**config.mk**
```make
export PLATFORM = ihp-sg13g2
export DESIGN_NAME = pkg_write_controller
export DESIGN_NICKNAME = d
export VERILOG_FILES = /design/src/rtl/pkg_write_controller_pkg.sv /design/src/rtl/pkg_write_controller.sv
export SDC_FILE = /design/constraint.sdc
export NUM_CORES = 1
export LEC_CHECK = 0
export BUFFER_PORTS_ARGS = -buffer_cell sg13g2_buf_2
export CAP_MARGIN = 20
export CELL_PAD_IN_SITES_DETAIL_PLACEMENT = 0
export CELL_PAD_IN_SITES_GLOBAL_PLACEMENT = 1
export CORE_UTILIZATION = 30
export CTS_CLUSTER_DIAMETER = 40
export CTS_CLUSTER_SIZE = 4
export DETAILED_ROUTE_END_ITERATION = 8
export GPL_TIMING_DRIVEN = 0
export PLACE_DENSITY_LB_ADDON = 0.1
export SYNTH_ARGS = -nofsm -noshare
export SYNTH_HDL_FRONTEND = slang
export SYNTH_SLANG_ARGS = --single-unit
```
**constraint.sdc**
```tcl
create_clock -name clk -period 1.4 [get_ports clk]
set_input_delay 0.07 -clock clk [delete_from_list [all_inputs] [get_ports clk]]
set_output_delay 0.07 -clock clk [all_outputs]
set_load 0.02 [all_outputs]
```
**src/rtl/pkg_write_controller_pkg.sv**
```systemverilog
// Shared definitions for the linked-page packet buffer.
// Holds the write-controller FSM encoding, link-word field positions,
// page-size derivation and the link-word pack helper used by both the
// write and read sides.
package pkg_write_controller_pkg;

  typedef logic [2:0] wc_state_t;

  localparam wc_state_t S_IDLE   = 3'd0;
  localparam wc_state_t S_DATA   = 3'd1;
  localparam wc_state_t S_ALLOC  = 3'd2;
  localparam wc_state_t S_LINK   = 3'd3;
  localparam wc_state_t S_COMMIT = 3'd4;

  localparam int unsigned LINK_MAXW     = 64;
  localparam int unsigned LINK_NEXT_LSB = 0;

  function automatic int unsigned link_eop_bit(input int unsigned dw);
    return dw - 1;
  endfunction

  function automatic int unsigned link_count_lsb(input int unsigned pn);
    return pn;
  endfunction

  function automatic int unsigned page_words(input int unsigned aw, input int unsigned pn);
    return 32'd1 << (aw - pn);
  endfunction

  // Offset 0 of every page is the link word, the rest is payload.
  function automatic int unsigned payload_words(input int unsigned aw, input int unsigned pn);
    return page_words(aw, pn) - 1;
  endfunction

  // Returns a LINK_MAXW-wide word; callers size-cast to DATA_WIDTH.
  function automatic logic [LINK_MAXW-1:0] link_pack(
    input int unsigned          dw,
    input int unsigned          aw,
    input int unsigned          pn,
    input logic                 eop,
    input logic [LINK_MAXW-1:0] count,
    input logic [LINK_MAXW-1:0] nxt
  );
    logic [LINK_MAXW-1:0] w;
    logic [LINK_MAXW-1:0] nmask;
    logic [LINK_MAXW-1:0] cmask;
    nmask = (64'd1 << pn) - 64'd1;
    cmask = (64'd1 << (aw - pn)) - 64'd1;
    w = ((nxt & nmask) << LINK_NEXT_LSB) | ((count & cmask) << link_count_lsb(pn));
    if (eop) begin
      w = w | (64'd1 << link_eop_bit(dw));
    end
    return w;
  endfunction

endpackage

```
**src/rtl/pkg_write_controller.sv**
```systemverilog
// Upstream write stage of the linked-page packet buffer.
// Accepts a valid/ready word stream, pops pages from the free table,
// writes payload and link words into the packet RAM and pushes the
// head page of each completed packet into the data table.
// Ports:
//   clk, rst_n                  clock, async active-low reset
//   in_valid/in_ready/in_data/in_last   input packet stream
//   free_table_read_req/_addr/_empty    free-page table pop interface
//   data_table_write_req/_addr          completed-packet push
//   ram_write_req/_addr/_data           packet RAM write port
//   busy                        controller not idle
import pkg_write_controller_pkg::*;

module pkg_write_controller #(
  parameter int unsigned ADDR_WIDTH        = 8,
  parameter int unsigned ADDR_PAGE_NUM_LOG = 4,
  parameter int unsigned DATA_WIDTH        = 16
) (
  input  logic                         clk,
  input  logic                         rst_n,
  input  logic                         in_valid,
  output logic                         in_ready,
  input  logic [DATA_WIDTH-1:0]        in_data,
  input  logic                         in_last,
  output logic                         free_table_read_req,
  input  logic [ADDR_PAGE_NUM_LOG-1:0] free_table_read_addr,
  input  logic                         free_table_empty,
  output logic                         data_table_write_req,
  output logic [ADDR_PAGE_NUM_LOG-1:0] data_table_write_addr,
  output logic                         ram_write_req,
  output logic [ADDR_WIDTH-1:0]        ram_write_addr,
  output logic [DATA_WIDTH-1:0]        ram_write_data,
  output logic                         busy
);

  localparam int unsigned OFFW = ADDR_WIDTH - ADDR_PAGE_NUM_LOG;
  localparam int unsigned P    = payload_words(ADDR_WIDTH, ADDR_PAGE_NUM_LOG);
  localparam logic [OFFW-1:0] OFF_LAST = OFFW'(P);
  localparam logic [OFFW-1:0] OFF_FIRST = OFFW'(1);

  wc_state_t                    state_q, state_d;
  logic [ADDR_PAGE_NUM_LOG-1:0] cur_page_q, cur_page_d;
  logic [ADDR_PAGE_NUM_LOG-1:0] head_page_q, head_page_d;
  logic [OFFW-1:0]              offset_q, offset_d;
  logic [OFFW-1:0]              count_w;

  always_comb begin
    state_d     = state_q;
    cur_page_d  = cur_page_q;
    head_page_d = head_page_q;
    offset_d    = offset_q;
    // offset wraps to 0 after a full page, so offset-1 yields P there.
    count_w     = offset_q - OFF_FIRST;

    in_ready              = 1'b0;
    free_table_read_req   = 1'b0;
    data_table_write_req  = 1'b0;
    data_table_write_addr = '0;
    ram_write_req         = 1'b0;
    ram_write_addr        = '0;
    ram_write_data        = '0;

    unique case (state_q)
      S_IDLE: begin
        // rst_n qualifies the pop so nothing leaks out while reset is held.
        if (rst_n && in_valid && !free_table_empty) begin
          free_table_read_req = 1'b1;
          cur_page_d          = free_table_read_addr;
          head_page_d         = free_table_read_addr;
          offset_d            = OFF_FIRST;
          state_d             = S_DATA;
        end
      end
      S_DATA: begin
        in_ready = 1'b1;
        if (in_valid) begin
          ram_write_req  = 1'b1;
          ram_write_addr = {cur_page_q, offset_q};
          ram_write_data = in_data;
          offset_d       = offset_q + OFF_FIRST;
          if (in_last) begin
            state_d = S_LINK;
          end else if (offset_q == OFF_LAST) begin
            state_d = S_ALLOC;
          end
        end
      end
      S_ALLOC: begin
        if (!free_table_empty) begin
          free_table_read_req = 1'b1;
          ram_write_req       = 1'b1;
          ram_write_addr      = {cur_page_q, {OFFW{1'b0}}};
          ram_write_data      = DATA_WIDTH'(link_pack(DATA_WIDTH, ADDR_WIDTH, ADDR_PAGE_NUM_LOG,
                                                      1'b0, '0, 64'(free_table_read_addr)));
          cur_page_d          = free_table_read_addr;
          offset_d            = OFF_FIRST;
          state_d             = S_DATA;
        end
      end
      S_LINK: begin
        ram_write_req  = 1'b1;
        ram_write_addr = {cur_page_q, {OFFW{1'b0}}};
        ram_write_data = DATA_WIDTH'(link_pack(DATA_WIDTH, ADDR_WIDTH, ADDR_PAGE_NUM_LOG,
                                               1'b1, 64'(count_w), 64'(cur_page_q)));
        state_d        = S_COMMIT;
      end
      S_COMMIT: begin
        data_table_write_req  = 1'b1;
        data_table_write_addr = head_page_q;
        state_d               = S_IDLE;
      end
      default: begin
        state_d = S_IDLE;
      end
    endcase
  end

  always_ff @(posedge clk or negedge rst_n) begin
    if (!rst_n) begin
      state_q     <= S_IDLE;
      cur_page_q  <= '0;
      head_page_q <= '0;
      offset_q    <= '0;
    end else begin
      state_q     <= state_d;
      cur_page_q  <= cur_page_d;
      head_page_q <= head_page_d;
      offset_q    <= offset_d;
    end
  end

  assign busy = (state_q != S_IDLE);

endmodule

```
==> results of run 1 <==
==> cell families (layout without fill, tap and decap cells) <==
| logic type | after synthesis | in the layout | share of synthesized area, % |
|---|---|---|---|
| buffers and inverters | 15 | 92 | 8.45 |
| muxes | 9 | 9 | 8.55 |
| DFF | 15 | 15 | 38.5 |
| xor gates and xnor gates | 2 | 2 | 1.52 |
| and+or+nand+nor | 57 | 57 | 28.0 |
| AOI/OAI and AO/OA | 27 | 27 | 15.0 |
==> where the power goes <==
part	internal, µW	total [µW]	switching (µW)
Sequential	849	955	106
Clock	133	235	102
Combinational	602	1310	705
Total	1580	2500	912
==> layout make-up <==
cell class / instances / area (µm²)
clock inverters: 1 / 5.44
repair buffers: 71 / 635
clock buffers: 5 / 72.6
fillers: 381 / 3360
inverters: 10 / 59.9
plain buffers: 5 / 102
multi-input cells: 95 / 1020
flip-flops and latches: 15 / 735
==> metal layers <==
metal | up-vias | track usage (%)
Metal2 | 502 | 13.4
Metal4 | 0 | 0
Metal3 | 16 | 9.28
Metal1 | 600 | -
Metal5 | - | 0
==> sequential cells by signal, summed over array words and instances (netlist names) <==
register,flops
cur_page_q,4
head_page_q,4
offset_q,4
state_q,3
==> per-stage QoR <==
| step | std cells | power (µW) | utilization [%] |
|---|---|---|---|
| final | 202 | 2500 | 43.9 |
| after global routing | 202 | 2670 | 43.9 |
| after global placement | 182 | 2160 | 40.5 |
| after detailed placement | 191 | 2230 | 41.6 |
| after CTS | 198 | 2500 | 43.3 |
| after floorplan | 125 | 1780 | - |
==> final timing paths <==
kind                                       startpoint                    endpoint  depth (start not counted)
setup reg to reg               state_q[1]$_DFFE_PN0P_  head_page_q[1]$_DFFE_PN0P_                          7
min in group asynchronous                       rst_n     offset_q[3]$_DFFE_PN0P_                          2
max in group asynchronous                       rst_n   cur_page_q[1]$_DFFE_PN0P_                          3
hold / removal                free_table_read_addr[0]   cur_page_q[0]$_DFFE_PN0P_                          2
hold reg to reg            head_page_q[2]$_DFFE_PN0P_  head_page_q[2]$_DFFE_PN0P_                          1
setup / recovery               state_q[1]$_DFFE_PN0P_           ram_write_data[3]                          9
==> cell usage in the layout, fill, tap and decap left out, types with 2 or more instances in the layout <==
cell	netlist	layout
a221oi_1	3	3
nor2_1	6	4
o21ai_1	9	9
xnor2_1	2	2
nor2b_2	2	2
inv_1	9	10
nor4_2	2	2
nand2_1	11	11
a22oi_1	9	9
mux2_1	9	9
nand3_1	3	3
a21oi_1	4	4
dfrbpq_1	15	15
buf_2	2	60
nand2b_1	2	2
buf_1	0	11
nand2_2	2	2
and2_1	20	20
buf_4	1	8
nor3_1	3	3
nor2_2	1	3
==> worst max-delay path, stage by stage (launching register included) <==
cell	delay [ns]
dfrbpq_1	0.20
buf_16	0.08
buf_4	0.09
nor2b_2	0.07
nor2b_2	0.15
buf_2	0.10
buf_4	0.11
a22oi_1	0.08
nand2_1	0.05
buf_2	0.10
==> cells in the mapped netlist <==
library cell	count	area, µm²
or3_1	1	12.7
or3_2	1	14.5
nor4_2	2	43.5
a22oi_1	9	97.6
nor2b_1	1	9.07
dfrbpq_1	15	735
xnor2_1	2	29.0
or2_1	1	9.07
inv_1	9	49.0
a221oi_1	3	43.5
nor2_2	1	10.9
o21ai_1	9	81.6
nand2_2	2	21.8
a21oi_2	1	14.5
a21o_1	1	12.7
nor3_1	3	27.2
buf_2	2	18.1
buf_4	1	14.5
and2_1	20	181
nand2_1	11	79.8
nand4_1	1	10.9
buf_16	1	45.4
inv_4	1	10.9
mux2_1	9	163
a21oi_1	4	36.3
buf_8	1	23.6
nor2b_2	2	25.4
nand2b_1	2	18.1
nand3_1	3	27.2
nor2_1	6	43.5
==> what timing repair did <==
action                                  in CTS  in global routing
pin swaps                                    0                  0
gates resized for setup                      5                  2
endpoints found under the setup margin      17                 19
setup buffers                                1                  4
==> flow_metrics.py, run 1 <==
metrics = {
    "run_status": {
        "status": "finished, final reports clean",
    },
    "setup_path": {
        "path_class": "reg2out",
        "reg2reg_slack_ns": 0.24,
        "crit_fanout": 8,
        "start_kind": "flip-flop",
        "required_ns": 1.33,
        "crit_arrival_ns": 1.22,
        "cp-end-kind": "output pin",
    },
    "timing": {
        "layout_setup_ws_ns": 0.109,
        "period_needed_ns": 1.29,
        "timing.final.max_slew_violations": 0,
        "worstMarginPinSlew_ns": 0.312,
        "rsz0062_at_grt": "no",
        "finalSetupViolCount": 0,
        "skew_ns": 0.00306,
        "clock.fmax_mhz": 775,
        "drv_fanout": 0,
        "tns_ns": 0,
        "max-slew-margin-rel_pct": 87.6,
        "hold_viol": 0,
        "period_share_pct": 92.2,
        "hold_ws_ns": 0.0947,
    },
    "power_and_ir_drop": {
        "p_leak_uw": 0.224,
        "pwr_density_cell_nw_per_um2": 949,
        "peakVddDrop_mv": 3.41,
    },
    "cells_and_area": {
        "syn_to_final_growth_pct": 37.7,
        "drive_gt1_share_pct": 40.6,
        "num-nets-final": 228,
        "antenna-diode-count": 0,
        "fin_area_um2": 2630,
    },
    "placed_design": {
        "place_congestion": 0.605,
        "place_area_um2": 2490,
        "portBuffers": 57,
        "post-place-ws_ns": 0.0396,
        "dpl.hpwl_um": 4320,
    },
    "synthesis": {
        "yosysSeqAreaShare_pct": 38.5,
        "netlist_instances": 125,
        "ys_ff_latch": 15,
        "synth_area_um2": 1910,
        "synthesis.nets": 150,
        "avgSynthCellArea_um2": 15.3,
        "synth-warning-count": 1,
        "synth_cell_types": 30,
    },
    "drt": {
        "wirelength_um": 5230,
        "drt_pass1_iterations": 4,
        "routed-wl-metal4_um": 81,
        "drtIter0Drc": 81,
        "highest_layer": "Metal4",
        "wl_metal2_um": 2670,
        "drc": 0,
        "vias": 1118,
        "ant_nets": 0,
        "wl_per_cell_um": 25.9,
        "dr_wl_metal3_um": 2490,
        "vias_per_cell": 5.53,
    },
    "floorplanning": {
        "die_area_um2": 13200,
        "dieHeight_um": 115,
        "rows": 20,
        "ioPinCount": 58,
        "core_um2": 5990,
        "nWellTaps": 0,
        "initial_utilization_pct": 31.9,
        "fp.dieW_um": 115,
    },
    "grt": {
        "antenna_found_initial": 0,
        "grt_max_degree": 9,
        "overflow": 0,
        "grt_usage_pct": 5.56,
        "first_global_vias": 1177,
        "grt_pass1_wl_um": 7800,
    },
    "clock_tree": {
        "numCtsBuffers": 5,
        "cts_buffer_depth": 2,
        "ctsHoldBuffers": 0,
        "root_buffer": "buf_4",
        "clkSinkCount": 15,
        "clock_latency_ns": 0.18,
        "clk_pin_slew_ns": 0.04,
        "htreeDepth": 2,
        "cts_tree": "done",
    },
    "min_path": {
        "hp-class": "in2reg",
    },
    "job": {
        "maxCapViolCount": 0,
    },
}
(Power assumes the default switching activity.)
==> run 2, diff against run 1 <==
--- a/config.mk
+++ b/config.mk
@@ -9,7 +9,7 @@
 export CAP_MARGIN = 20
 export CELL_PAD_IN_SITES_DETAIL_PLACEMENT = 0
 export CELL_PAD_IN_SITES_GLOBAL_PLACEMENT = 1
-export CORE_UTILIZATION = 30
+export CORE_UTILIZATION = 32
 export CTS_CLUSTER_DIAMETER = 40
 export CTS_CLUSTER_SIZE = 4
 export DETAILED_ROUTE_END_ITERATION = 8
==> constraint.sdc (replaced) <==
create_clock -name clk -period 1.4 [get_ports clk]
set_input_delay 0.07 -clock clk [delete_from_list [all_inputs] [get_ports clk]]
set_output_delay 0.07 -clock clk [all_outputs]
set_load 0.01 [all_outputs]
==> flow_metrics.py, run 2 (synthesized netlist as in run 1, its figures left out) <==
metrics = {
    "drt": {
        "wl_metal2_um": 2680,
        "vias": 1116,
        "drc": 0,
        "wirelength_um": 4910,
        "routed-wl-metal4_um": 64,
        "drtIter0Drc": 46,
        "ant_nets": 0,
        "wl_per_cell_um": 24.4,
        "vias_per_cell": 5.55,
        "dr_wl_metal3_um": 2160,
        "drt_pass1_iterations": 4,
    },
    "power_and_ir_drop": {
        "peakVddDrop_mv": 9.60,
        "pwr_density_cell_nw_per_um2": 901,
        "p_leak_uw": 0.217,
    },
    "timing": {
        "clock.fmax_mhz": 779,
        "layout_setup_ws_ns": 0.117,
        "worstMarginPinSlew_ns": 0.320,
        "max-slew-margin-rel_pct": 87.2,
        "timing.final.max_slew_violations": 0,
        "rsz0062_at_grt": "no",
        "period_needed_ns": 1.28,
        "period_share_pct": 91.6,
        "drv_fanout": 0,
        "finalSetupViolCount": 0,
        "hold_viol": 0,
        "skew_ns": 0.00642,
        "tns_ns": 0,
    },
    "floorplanning": {
        "dieHeight_um": 112,
        "rows": 20,
        "die_area_um2": 12600,
        "core_um2": 5810,
        "initial_utilization_pct": 32.9,
        "fp.dieW_um": 112,
        "ioPinCount": 58,
        "nWellTaps": 0,
    },
    "job": {
        "maxCapViolCount": 0,
    },
    "setup_path": {
        "path_class": "reg2out",
        "cp_slowest_cell": "dfrbpq_1",
        "rr_endpoint": "offset_q[1]$_DFFE_PN0P_",
        "start_kind": "flip-flop",
        "required_ns": 1.33,
        "crit_arrival_ns": 1.21,
        "timing.rr.start": "state_q[0]$_DFFE_PN0P_",
        "reg2reg_depth": 6,
        "cp-end-kind": "output pin",
        "crit_chain": "buf_16 > buf_4 > nor2b_2 > nor2b_2 > buf_2 > buf_4 > a22oi_1 > nand2_1 > buf_2",
        "crit_fanout": 8,
        "max_stage_delay_ns": 0.20,
        "reg2reg_slack_ns": 0.25,
    },
    "cells_and_area": {
        "largestRegisters": "cur_page_q (4), head_page_q (4), offset_q (4)",
        "num-nets-final": 227,
        "final.fill_count": 355,
        "layout_commonest_cell": "buf_2",
        "syn_to_final_growth_pct": 37.3,
        "drive_gt1_share_pct": 40.8,
        "final_cell_mix": "buf_2, and2_1, dfrbpq_1",
        "antenna-diode-count": 0,
        "instances_no_fill": 201,
    },
    "clock_tree": {
        "clock_latency_ns": 0.18,
        "htreeDepth": 2,
        "cts_buffer_depth": 2,
        "numCtsBuffers": 5,
        "clk_pin_slew_ns": 0.04,
        "clkSinkCount": 15,
        "cts_tree": "done",
        "root_buffer": "buf_4",
    },
    "placed_design": {
        "portBuffers": 57,
        "dpl.hpwl_um": 4000,
        "dp.cells": 191,
        "post-place-ws_ns": 0.0556,
        "place_congestion": 0.469,
    },
    "min_path": {
        "hp-class": "in2async",
    },
    "grt": {
        "overflow": 0,
        "grt_pass1_wl_um": 7650,
        "grt_max_degree": 9,
        "grt_usage_pct": 5.46,
        "antenna_found_initial": 0,
        "first_global_vias": 1161,
    },
    "run_status": {
        "status": "finished, final reports clean",
    },
}
==> run 2: metrics by stage <==
step / instance area [µm²] / hold slack (ns) / utilization (%) / power [µW]
2_1_floorplan: 1910 / 0.167 / - / 1660
5_1_grt: 2620 / 0.0585 / 45.2 / 2540
3_3_place_gp: 2430 / 0.284 / 41.8 / 2060
3_5_place_dp: 2490 / 0.253 / 42.9 / 2100
6_report: 2620 / 0.0604 / 45.2 / 2360
4_1_cts: 2580 / 0.0599 / 44.5 / 2360
==> run 2: layer usage <==
metal   GRT usage [%]  share of wire (%)  vias up
Metal3           8.38                 44       24
Metal2           14.2                 55      496
Metal4              0                1.3        2
Metal5              0              0.061        -
Metal1              -                  -      594
==> run 2: timing repair <==
item / in CTS / in global routing
gates resized for setup: 3 / 4
setup buffers: 1 / 3
hold buffers: 0 / 0
gates cloned: 0 / 0
setup endpoints to repair: 17 / 17
==> run 2: how the worst max path moves through the flow <==
stage / start / to / slack [ns] / depth (start not counted)
global placement: rst_n / cur_page_q[1]$_DFFE_PN0P_ / 0.29 / 4
detailed placement: rst_n / cur_page_q[2]$_DFFE_PN0P_ / 0.06 / 6
CTS: state_q[1]$_DFFE_PN0P_ / ram_write_data[2] / 0.02 / 9
floorplan: state_q[1]$_DFFE_PN0P_ / cur_page_q[0]$_DFFE_PN0P_ / 0.48 / 4
finish: state_q[1]$_DFFE_PN0P_ / ram_write_data[2] / 0.12 / 9
global route: state_q[1]$_DFFE_PN0P_ / ram_write_data[2] / 0.01 / 9
==> run 2: power by group <==
group | switching (µW) | internal (µW)
Sequential | 102 | 849
Combinational | 576 | 596
Clock | 108 | 133
Total | 785 | 1580
==> run 2: area by class of cell <==
| type | instances | area, µm² | area share [%] |
|---|---|---|---|
| Multi-Input combinational cell | 95 | 1020 | 38.9 |
| Buffer | 5 | 102 | 3.87 |
| Sequential cell | 15 | 735 | 28.0 |
| Clock buffer | 5 | 72.6 | 2.77 |
| Clock inverter | 1 | 5.44 | 0.207 |
| Timing Repair Buffer | 70 | 628 | 23.9 |
| Inverter | 10 | 59.9 | 2.28 |
==> run 2: critical path, delay by kind of cell, from the launching register on <==
kind                   cells  cell delay, ns
buffers and inverters      5            0.46
flip-flops                 1            0.20
AND/OR/NAND/NOR            3            0.27
AO/OA/AOI/OAI              1            0.08
==> run 3, diff against run 2 <==
--- a/config.mk
+++ b/config.mk
@@ -15,6 +15,7 @@
 export DETAILED_ROUTE_END_ITERATION = 8
 export GPL_TIMING_DRIVEN = 0
 export PLACE_DENSITY_LB_ADDON = 0.1
+export REMOVE_ABC_BUFFERS = 1
 export SYNTH_ARGS = -nofsm -noshare
 export SYNTH_HDL_FRONTEND = slang
 export SYNTH_SLANG_ARGS = --single-unit
==> flow_metrics.py, run 3 (synthesized netlist as in run 1, its figures left out) <==
metrics = {
    "placed_design": {
        "place_area_um2": 2420,
        "dp.cells": 190,
        "portBuffers": 57,
        "dpl.hpwl_um": 3980,
        "post-place-ws_ns": 0.0456,
        "place_congestion": 0.473,
    },
    "timing": {
        "finalSetupViolCount": 0,
        "timing.final.max_slew_violations": 0,
        "worstMarginPinSlew_ns": 0.317,
        "hold_viol": 0,
        "period_share_pct": 92.0,
        "layout_setup_ws_ns": 0.112,
        "hold_ws_ns": 0.0967,
        "drv_fanout": 0,
        "skew_ns": 0.00402,
        "clock.fmax_mhz": 777,
        "period_needed_ns": 1.29,
        "max-slew-margin-rel_pct": 87.4,
    },
    "cells_and_area": {
        "instances_no_fill": 196,
        "antenna-diode-count": 0,
        "num-nets-final": 222,
        "final_cell_mix": "buf_2, and2_1, dfrbpq_1",
        "final.fill_count": 386,
        "drive_gt1_share_pct": 39.3,
        "largestRegisters": "cur_page_q (4), head_page_q (4), offset_q (4)",
        "syn_to_final_growth_pct": 32.4,
        "fin_area_um2": 2530,
        "layout_commonest_cell": "buf_2",
    },
    "grt": {
        "grt_usage_pct": 5.65,
        "grt_pass1_wl_um": 7640,
        "first_global_vias": 1176,
        "overflow": 0,
        "antenna_found_initial": 0,
        "grt_max_degree": 9,
    },
    "drt": {
        "drt_pass1_iterations": 4,
        "wl_per_cell_um": 25.2,
        "vias_per_cell": 5.73,
        "drc": 0,
        "drtIter0Drc": 64,
        "dr_wl_metal3_um": 2080,
        "wirelength_um": 4930,
        "vias": 1124,
        "ant_nets": 0,
        "highest_layer": "Metal5",
        "routed-wl-metal4_um": 41,
        "wl_metal2_um": 2800,
    },
    "floorplanning": {
        "ioPinCount": 58,
        "initial_utilization_pct": 32.9,
        "dieHeight_um": 112,
        "nWellTaps": 0,
        "fp.dieW_um": 112,
        "core_um2": 5810,
        "die_area_um2": 12600,
        "rows": 20,
    },
    "run_status": {
        "status": "finished, final reports clean",
    },
    "clock_tree": {
        "cts_tree": "done",
        "root_buffer": "buf_4",
        "htreeDepth": 2,
        "clock_latency_ns": 0.19,
        "numCtsBuffers": 5,
        "cts_buffer_depth": 2,
        "clk_pin_slew_ns": 0.04,
        "ctsHoldBuffers": 0,
        "clkSinkCount": 15,
    },
    "setup_path": {
        "path_class": "reg2out",
        "crit_chain": "buf_4 > inv_1 > nand2_2 > nor2b_2 > buf_8 > buf_2 > a22oi_1 > nand2_1 > buf_2",
        "start_kind": "flip-flop",
        "cp_top_family": "buffers and inverters",
        "cp_common_cell": "buf_2",
        "cp-end-kind": "output pin",
        "crit_fanout": 8,
        "critPathBufInv": 5,
        "cp_slowest_cell": "dfrbpq_1",
        "required_ns": 1.33,
        "max_stage_delay_ns": 0.19,
        "crit_arrival_ns": 1.22,
    },
    "min_path": {
        "hp-class": "in2reg",
    },
    "power_and_ir_drop": {
        "pwr_density_cell_nw_per_um2": 899,
        "p_leak_uw": 0.215,
        "peakVddDrop_mv": 10.5,
    },
    "job": {
        "maxCapViolCount": 0,
    },
}
[run 3: per-layer routing]
| metal | vias to the layer above | GRT usage, % |
|---|---|---|
| Metal5 | - | 0 |
| Metal4 | 2 | 0 |
| Metal3 | 9 | 8.41 |
| Metal2 | 529 | 15.0 |
| Metal1 | 584 | - |
[run 3: power breakdown]
group | internal, µW | switching (µW)
clock network | 133 | 110
registers | 848 | 89.4
logic | 519 | 575
total | 1500 | 774
[run 3: worst reg2reg max path, stage delays in order, from the launching register on]
cell and delay [ns]:
dfrbpq_1 0.19, buf_1 0.18, inv_4 0.07, or3_1 0.21, a21oi_2 0.12, nand4_1 0.14, o21ai_1 0.05
[run 3: layout make-up]
type	instances	area, µm²	area share, %
inverters	10	59.9	2.37
multi-input cells	95	1020	40.2
flip-flops and latches	15	735	29.1
repair buffers	70	639	25.3
clock inverters	1	5.44	0.215
clock buffers	5	72.6	2.87
[run 3: stage by stage]
stage	utilization (%)	total power, µW	setup TNS (ns)
floorplan	-	1560	0
global placement	40.1	1950	0
detailed placement	41.7	2010	0
CTS	43.3	2290	0
global route	43.6	2450	-0.00363
finish	43.6	2270	0
[run 3: timing repair]
action | CTS | global route
gates resized for setup | 5 | 2
endpoints found under the setup margin | 8 | 6
setup buffers | 0 | 1
[run 3: worst paths after layout]
check / startpoint / to / slack [ns] / depth (start not counted)
max in group asynchronous: rst_n / head_page_q[0]$_DFFE_PN0P_ / 0.88 / 3
max: state_q[2]$_DFFE_PN0P_ / ram_write_data[2] / 0.11 / 9
min reg2reg: head_page_q[0]$_DFFE_PN0P_ / head_page_q[0]$_DFFE_PN0P_ / 0.32 / 1
max reg2reg: state_q[1]$_DFFE_PN0P_ / offset_q[1]$_DFFE_PN0P_ / 0.30 / 6
min in group asynchronous: rst_n / state_q[1]$_DFFE_PN0P_ / 0.22 / 2
min: free_table_read_addr[1] / cur_page_q[1]$_DFFE_PN0P_ / 0.1 / 2
